`src/rtl/accel_arbiter.sv`:
```
// Round-robin arbiter that shares one accelerator among four requesters.
// Handles one operation at a time, with a timeout while waiting for acc_done.
module accel_arbiter #(
    parameter int W       = 16,
    parameter int TIMEOUT = 255
) (
    input  logic           clk,
    input  logic           rst,
    input  logic [3:0]     req,
    input  logic [4*W-1:0] req_data,
    output logic [3:0]     ack,
    output logic           acc_start,
    output logic [W-1:0]   acc_x,
    input  logic           acc_done,
    input  logic [W-1:0]   acc_result,
    output logic           resp_valid,
    output logic [1:0]     resp_id,
    output logic [W-1:0]   resp_data,
    output logic           resp_err,
    output logic           busy
);

    localparam logic [7:0] TO_LIMIT = 8'(TIMEOUT);

    typedef enum logic [1:0] {
        IDLE   = 2'd0,
        LAUNCH = 2'd1,
        WAIT   = 2'd2,
        RESP   = 2'd3
    } state_t;

    state_t     state, state_nxt;
    logic [1:0] ptr;
    logic [1:0] gnt_id;
    logic [7:0] cnt;
    logic [1:0] sel_id;
    logic       sel_vld;
    logic [1:0] idx;
    logic       timeout_hit;

    // Grant search starts at ptr and wraps modulo 4.
    always_comb begin
        sel_vld = 1'b0;
        sel_id  = ptr;
        idx     = '0;
        for (int unsigned i = 0; i < 4; i++) begin
            idx = ptr + 2'(i);
            if (!sel_vld && req[idx]) begin
                sel_vld = 1'b1;
                sel_id  = idx;
            end
        end
    end

    assign timeout_hit = (cnt == TO_LIMIT);

    always_comb begin
        state_nxt = state;
        case (state)
            IDLE:    if (sel_vld) state_nxt = LAUNCH;
            LAUNCH:  state_nxt = WAIT;
            WAIT:    if (acc_done || timeout_hit) state_nxt = RESP;
            RESP:    state_nxt = IDLE;
            default: state_nxt = IDLE;
        endcase
    end

    always_ff @(posedge clk or posedge rst) begin
        if (rst) begin
            state     <= IDLE;
            ptr       <= '0;
            gnt_id    <= '0;
            cnt       <= '0;
            acc_x     <= '0;
            resp_data <= '0;
            resp_err  <= 1'b0;
        end else begin
            state <= state_nxt;
            case (state)
                IDLE: begin
                    if (sel_vld) begin
                        gnt_id <= sel_id;
                        acc_x  <= req_data[int'(sel_id)*W +: W];
                        ptr    <= sel_id + 2'd1;
                    end
                end
                LAUNCH: cnt <= '0;
                WAIT: begin
                    // acc_done takes priority over a simultaneous timeout
                    if (acc_done) begin
                        resp_data <= acc_result;
                        resp_err  <= 1'b0;
                    end else if (timeout_hit) begin
                        resp_data <= '0;
                        resp_err  <= 1'b1;
                    end else begin
                        cnt <= cnt + 8'd1;
                    end
                end
                default: ;
            endcase
        end
    end

    assign acc_start  = (state == LAUNCH);
    assign ack        = (state == LAUNCH) ? (4'b0001 << gnt_id) : '0;
    assign resp_valid = (state == RESP);
    assign resp_id    = gnt_id;
    assign busy       = (state != IDLE);

    a_ack_onehot: assert property (@(posedge clk) disable iff (rst) $onehot0(ack));
    a_ack_start:  assert property (@(posedge clk) disable iff (rst) (ack != '0) == acc_start);
    a_cnt_range:  assert property (@(posedge clk) disable iff (rst) cnt <= TO_LIMIT);

endmodule

```
`config.mk`:
```
export PLATFORM = asap7
export DESIGN_NAME = accel_arbiter
export DESIGN_NICKNAME = d
export VERILOG_FILES = /design/src/rtl/accel_arbiter.sv
export SDC_FILE = /design/constraint.sdc
export NUM_CORES = 1
export LEC_CHECK = 0
export ABC_AREA = 0
export BUFFER_PORTS_ARGS = -buffer_cell BUFx2_ASAP7_75t_R
export CORE_MARGIN = 1.5
export CORE_UTILIZATION = 51
export CORNER = WC
export DETAILED_ROUTE_END_ITERATION = 10
export GPL_TIMING_DRIVEN = 0
export PLACE_DENSITY_LB_ADDON = 0.15
export SYNTH_ARGS = -nofsm -noshare
export SYNTH_HDL_FRONTEND = slang
export SYNTH_SLANG_ARGS = --single-unit
```
`constraint.sdc`:
```
# times in ps, capacitances in fF
create_clock -name clk -period 603 [get_ports clk]
set_input_delay 120.6 -clock clk [delete_from_list [all_inputs] [get_ports clk]]
set_output_delay 120.6 -clock clk [all_outputs]
set_load 1 [all_outputs]
```
==> flow_summary.yaml, run 1 <==
outcome:
  outcome: "finished clean"
finish:
  fin_nets: 617
  diodes: 0
  design_area_sq_um: 59.50
  syn2layout_area_growth_pct: 31.90
  drive_above_1_share: 0.4595
setup_path:
  cp_max_fo: 9
  timing.rr.start: "ptr[1]"
  regToRegSetupSlack_ps: 82
  crit_type: "flop to primary output"
  endpoint_kind: "primary output"
  cp-start-kind: "flop"
  cp.arrival_ps: 424
  startpoint: "state[0]"
  required_ps: 482
routing:
  finalWirelength_um: 1086
  vias: 3748
  viasPerCell: 6.257
  ant_nets: 0
  drc: 0
  wl_per_cell_um: 1.813
  drt_iter0_drc: 102
  dr.pass1.iters: 4
timing:
  worst_pin_slew_ps: 104.0
  setup_viol: 0
  finalSetupTns_ps: 0
  hold_viol_final: 0
  final-max-slew-violation-count: 0
  skew_ps: 9.677
  final.min_clock_period_ps: 544.7
  setup_ws_ps: 58.29
  period_share: 0.9033
  clock.fmax_mhz: 1836
  rsz0062_at_grt: "no"
  relSlewSlack: 0.6749
  hold_slack_ps: 38.56
power_and_ir_drop:
  cellPowerDensity_mw_per_mm2: 7895
  p_leak_nw: 554.1
  ir_worst_vdd_v: 0.002680
cts:
  clockBufferDepth: 2
  h-tree-depth: 2
  hold_buffers: 0
  cts_resized: 0
  cts_inserted_buffers: 5
  post-cts-setup-buffers: 0
  cts_tree: "built"
  clk_pin_slew_ps: 72
  clock_latency_ps: 86
  cts.sinks: 47
  cts-root-buf: "BUFx2"
synth:
  yosysWarnings: 1
  netlist_area_sq_um: 45.11
  ys_seq_area_frac: 0.3950
  synth.ff_latch_count: 47
  synth.avg_cell_area_sq_um: 0.1296
  netlist.area_leader.share: 0.3950
  synthCells: 348
  synth_area_leaders: "DFFASRHQNx1, INVx1, BUFx2, OAI21x1, AO221x1"
  synth.distinct_cells: 32
  synth_area_leader_cell: "DFFASRHQNx1"
  async_reset_ff_frac: 1.000
  ys.flop_type: "DFFASRHQNx1"
floorplan:
  die_w_um: 12.40
  core-area_sq_um: 85.76
  io_pins: 129
  die-area_sq_um: 153.9
  initial_core_util: 0.5260
  rows: 34
  die_y_um: 12.40
global_routing:
  grt_max_degree: 19
  gr-usage-all-layers: 0.08539
  grt_pass1_vias: 3655
  grt_pass1_wl_um: 1711
  gr-total-overflow: 0
placed_design:
  hpwl_um: 887.9
  placed_area_sq_um: 58.84
  place_ws_ps: 70.49
  gp_congestion: 0.5536
  port_buffers: 127
job:
  max_cap_violations: 0
min_path:
  hp-class: "input pin to asynchronous set/reset pin"
==> critical path: stages, from the launching register on <==
cell         delay (ps)
DFFASRHQNx1         100
BUFx2                53
INVx1                30
NAND2x1              35
INVx2                46
AND3x1               44
BUFx2                29
==> state kept, by name, indices dropped and copies added, names as in the netlist <==
signal and count:
resp_data 16, resp_err 1, acc_x 16, ptr 2, cnt 8, resp_id 2, state 2
==> through the flow <==
step	total power, mW	instances	utilization
2_1_floorplan	0.3695	394	-
3_3_place_gp	0.4344	589	0.6806
3_5_place_dp	0.4385	591	0.6862
4_1_cts	0.4730	599	0.6938
5_1_grt	0.4911	599	0.6938
6_report	0.4698	599	0.6938
==> per-layer routing <==
metal	part of all wire	vias up	GRT usage	wire length, um
M7	0	-	0	0
M3	0.47	254	0.1711	511
M4	0.12	66	0.03431	126
M1	-	1484	-	-
M6	0	0	0	0
M5	0.064	0	0.03208	69
M2	0.35	1944	0.1811	378
==> cell type report <==
type,count,area [sq um]
Clock inverter,3,0.2916
Multi-Input combinational cell,183,19.84
Buffer,54,4.636
Fill cell,551,26.26
Tie cell,47,2.056
Clock buffer,5,0.3645
Tap cell,68,1.983
Inverter,63,2.785
Timing Repair Buffer,129,9.725
Sequential cell,47,17.82
==> cells by family (layout without fill, tap and decap cells) <==
group	after synthesis	after routing	share of synthesized area
other cells	1	47	0.0009696
buf+inv	117	254	0.1642
flops	47	47	0.3950
xor+xnor	2	2	0.007111
compound gates	120	120	0.3077
simple gates	61	61	0.1251
==> synthesized netlist by cell type (all sizes together), types with 2 or more instances <==
library cell and n:
AND3 9, BUF 54, OA21 20, OR3 10, AOI21 4, DFFASRHQN 47
AOI211 2, AO32 17, NOR2 6, AND2 5, AO21 20, NAND2 21
OR2 4, AND4 2, AOI22 2, OA211 18, INV 63, OAI21 19
AO221 16
==> cells in the final DEF (no fill, tap or decap), drive strengths merged <==
master / Yosys / final
BUF: 54 / 188
INV: 63 / 66
DFFASRHQN: 47 / 47
TIEHI: 1 / 47
NAND2: 21 / 21
AO21: 20 / 20
OA21: 20 / 20
OAI21: 19 / 19
OA211: 18 / 18
AO32: 17 / 17
AO221: 16 / 16
OR3: 10 / 10
AND3: 9 / 9
NOR2: 6 / 6
AND2: 5 / 5
OR2: 4 / 4
AOI21: 4 / 4
AOI22: 2 / 2
AOI211: 2 / 2
AND4: 2 / 2
AO22: 1 / 1
OR4: 1 / 1
NAND3: 1 / 1
AOI221: 1 / 1
OR5: 1 / 1
AND5: 1 / 1
XOR2: 1 / 1
XNOR2: 1 / 1
==> power by group <==
group / total (mW) / switching, mW / internal (mW) / leakage, nW
sequential: 0.134 / 0.0182 / 0.116 / 111
clock: 0.0351 / 0.0256 / 0.00948 / 9.66
combinational: 0.300 / 0.137 / 0.163 / 433
total: 0.470 / 0.181 / 0.289 / 554
==> worst paths after layout <==
| path | to | cells past startpoint |
|---|---|---|
| max in group asynchronous | acc_x[2] | 4 |
| min in group clk | acc_x[5] | 3 |
| worst max register to register | acc_x[4] | 8 |
| worst min register to register | cnt[7] | 1 |
| worst min-delay path | resp_data[13] | 2 |
| worst max-delay path | ack[0] | 6 |
No activity file was read; power rests on OpenSTA's default activity.
==> run 2: changes to the inputs <==
Settings changed: CORE_UTILIZATION 51 to 55.
Clock period 603 ps to 660 ps, I/O delays scaled along.
==> flow_summary.yaml, run 2 (synthesis gave the netlist of run 1 again) <==
outcome:
  outcome: "finished clean"
cts:
  clockBufferDepth: 2
  h-tree-depth: 2
  cts_inserted_buffers: 5
  clock_latency_ps: 86
  post-cts-setup-buffers: 0
  cts_tree: "built"
  cts_resized: 0
  cts.sinks: 47
  cts-root-buf: "BUFx2"
  hold_buffers: 0
  clk_pin_slew_ps: 75
setup_path:
  crit_type: "flop to primary output"
  required_ps: 528
  path_common_cell: "BUFx2"
  regToRegSetupSlack_ps: 137
  cp-start-kind: "flop"
  worst-path-buf-inv: 4
  cp.arrival_ps: 430
  cpPeakStageDelay_ps: 100
  cp_top_family: "buffers and inverters"
  cp_max_fo: 9
  endpoint_kind: "primary output"
  cp_cell_sequence: "BUFx2 > INVx1 > NAND2x1 > INVx2 > AND3x1 > BUFx2"
  cp_slowest_cell: "DFFASRHQNx1"
finish:
  drive_above_1_share: 0.4595
  multi_input_area_sq_um: 19.84
  fin_nets: 617
  layout_common_cells: "BUFx2, INVx1, DFFASRHQNx1, TIEHIx1, NAND2x1"
  layoutNonFillerInstCount: 597
  final_common_cell: "BUFx2"
  register_area_sq_um: 17.82
  nFillCells: 447
  syn2layout_area_growth_pct: 32.13
  reg.largest.list: "acc_x (16), resp_data (16), cnt (8)"
  finalCoreUtilization: 0.7418
  diodes: 0
global_routing:
  grt_max_degree: 20
  gr-total-overflow: 0
  grt_pass1_wl_um: 1764
  grt_pass1_vias: 3817
  gr-usage-all-layers: 0.09063
floorplan:
  die_y_um: 12.06
  core-area_sq_um: 80.35
  die_w_um: 12.06
  die-area_sq_um: 145.3
  initial_core_util: 0.5614
  io_pins: 129
  rows: 33
timing:
  setup_viol: 0
  clock.fmax_mhz: 1780
  hold_viol_final: 0
  period_share: 0.8511
  final.min_clock_period_ps: 561.7
  final-max-slew-violation-count: 0
  setup_ws_ps: 98.30
  worst_pin_slew_ps: 106.5
  relSlewSlack: 0.6673
  finalSetupTns_ps: 0
  rsz0062_at_grt: "no"
  hold_slack_ps: 53.82
  skew_ps: 9.756
placed_design:
  gp_congestion: 0.5719
  port_buffers: 127
  hpwl_um: 911
  place_ws_ps: 113.8
  dp_cells: 589
routing:
  drc: 0
  wl_per_cell_um: 1.854
  finalWirelength_um: 1107
  ant_nets: 0
  drt_iter0_drc: 125
  vias: 3875
  viasPerCell: 6.491
  dr.pass1.iters: 4
power_and_ir_drop:
  ir_worst_vdd_v: 0.002472
  p_leak_nw: 552.8
  cellPowerDensity_mw_per_mm2: 7227
min_path:
  hp-class: "input pin to asynchronous set/reset pin"
job:
  max_cap_violations: 0
## run 2: cell count changes in the layout (fill, tap and decap cells not counted)
cell / before / now
BUFx10: 0 / 1
BUFx12: 2 / 1
CKINVDCx5p33: 0 / 1
INVx3: 0 / 1
INVx5: 2 / 0
## run 2: worst register-to-register path, delay by kind of cell, from the launching register on
kind	cells	stage delay, ps
compound gates	4	203
buf+inv	4	170
flops	1	126
## run 2: cell type report
type / instances / share of cell area
tie cells: 47 / 0.03449
clock buffers: 5 / 0.006115
clock inverters: 3 / 0.008072
plain buffers: 54 / 0.07779
well taps: 66 / 0.03229
inverters: 63 / 0.04672
multi-input cells: 183 / 0.3329
repair buffers: 129 / 0.1627
flip-flops and latches: 47 / 0.2989
## run 2: power breakdown
part	internal (mW)	switching, mW
Clock	0.00847	0.0235
Sequential	0.106	0.0172
Combinational	0.149	0.126
Total	0.263	0.167
## run 2: per-layer routing
| layer | wire (um) | vias to the layer above | part of all wire | track usage |
|---|---|---|---|---|
| M5 | 85 | 0 | 0.077 | 0.04259 |
| M3 | 528 | 266 | 0.48 | 0.1843 |
| M6 | 0 | 0 | 0 | 0 |
| M7 | 0 | - | 0 | 0 |
| M4 | 117 | 71 | 0.11 | 0.03405 |
| M2 | 376 | 2054 | 0.34 | 0.1820 |
| M1 | - | 1484 | - | - |
## run 2: worst paths after layout
| path | from | endpoint | cells past startpoint |
|---|---|---|---|
| max | state[0] | ack[1] | 6 |
| min | rst | acc_x[1] | 2 |
| max reg2reg | ptr[1] | acc_x[4] | 8 |
| min reg2reg | cnt[7] | cnt[7] | 1 |
| max in group asynchronous | rst | acc_x[11] | 4 |
| min in group clk | req_data[5] | acc_x[5] | 3 |
## run 2: through the flow
stage                     cell area (sq um)  power [mW]
after floorplan                       47.12      0.3377
after global placement                58.31      0.3961
after detailed placement              58.76      0.4008
after CTS                             59.60      0.4318
after global routing                  59.60      0.4482
final                                 59.60      0.4307
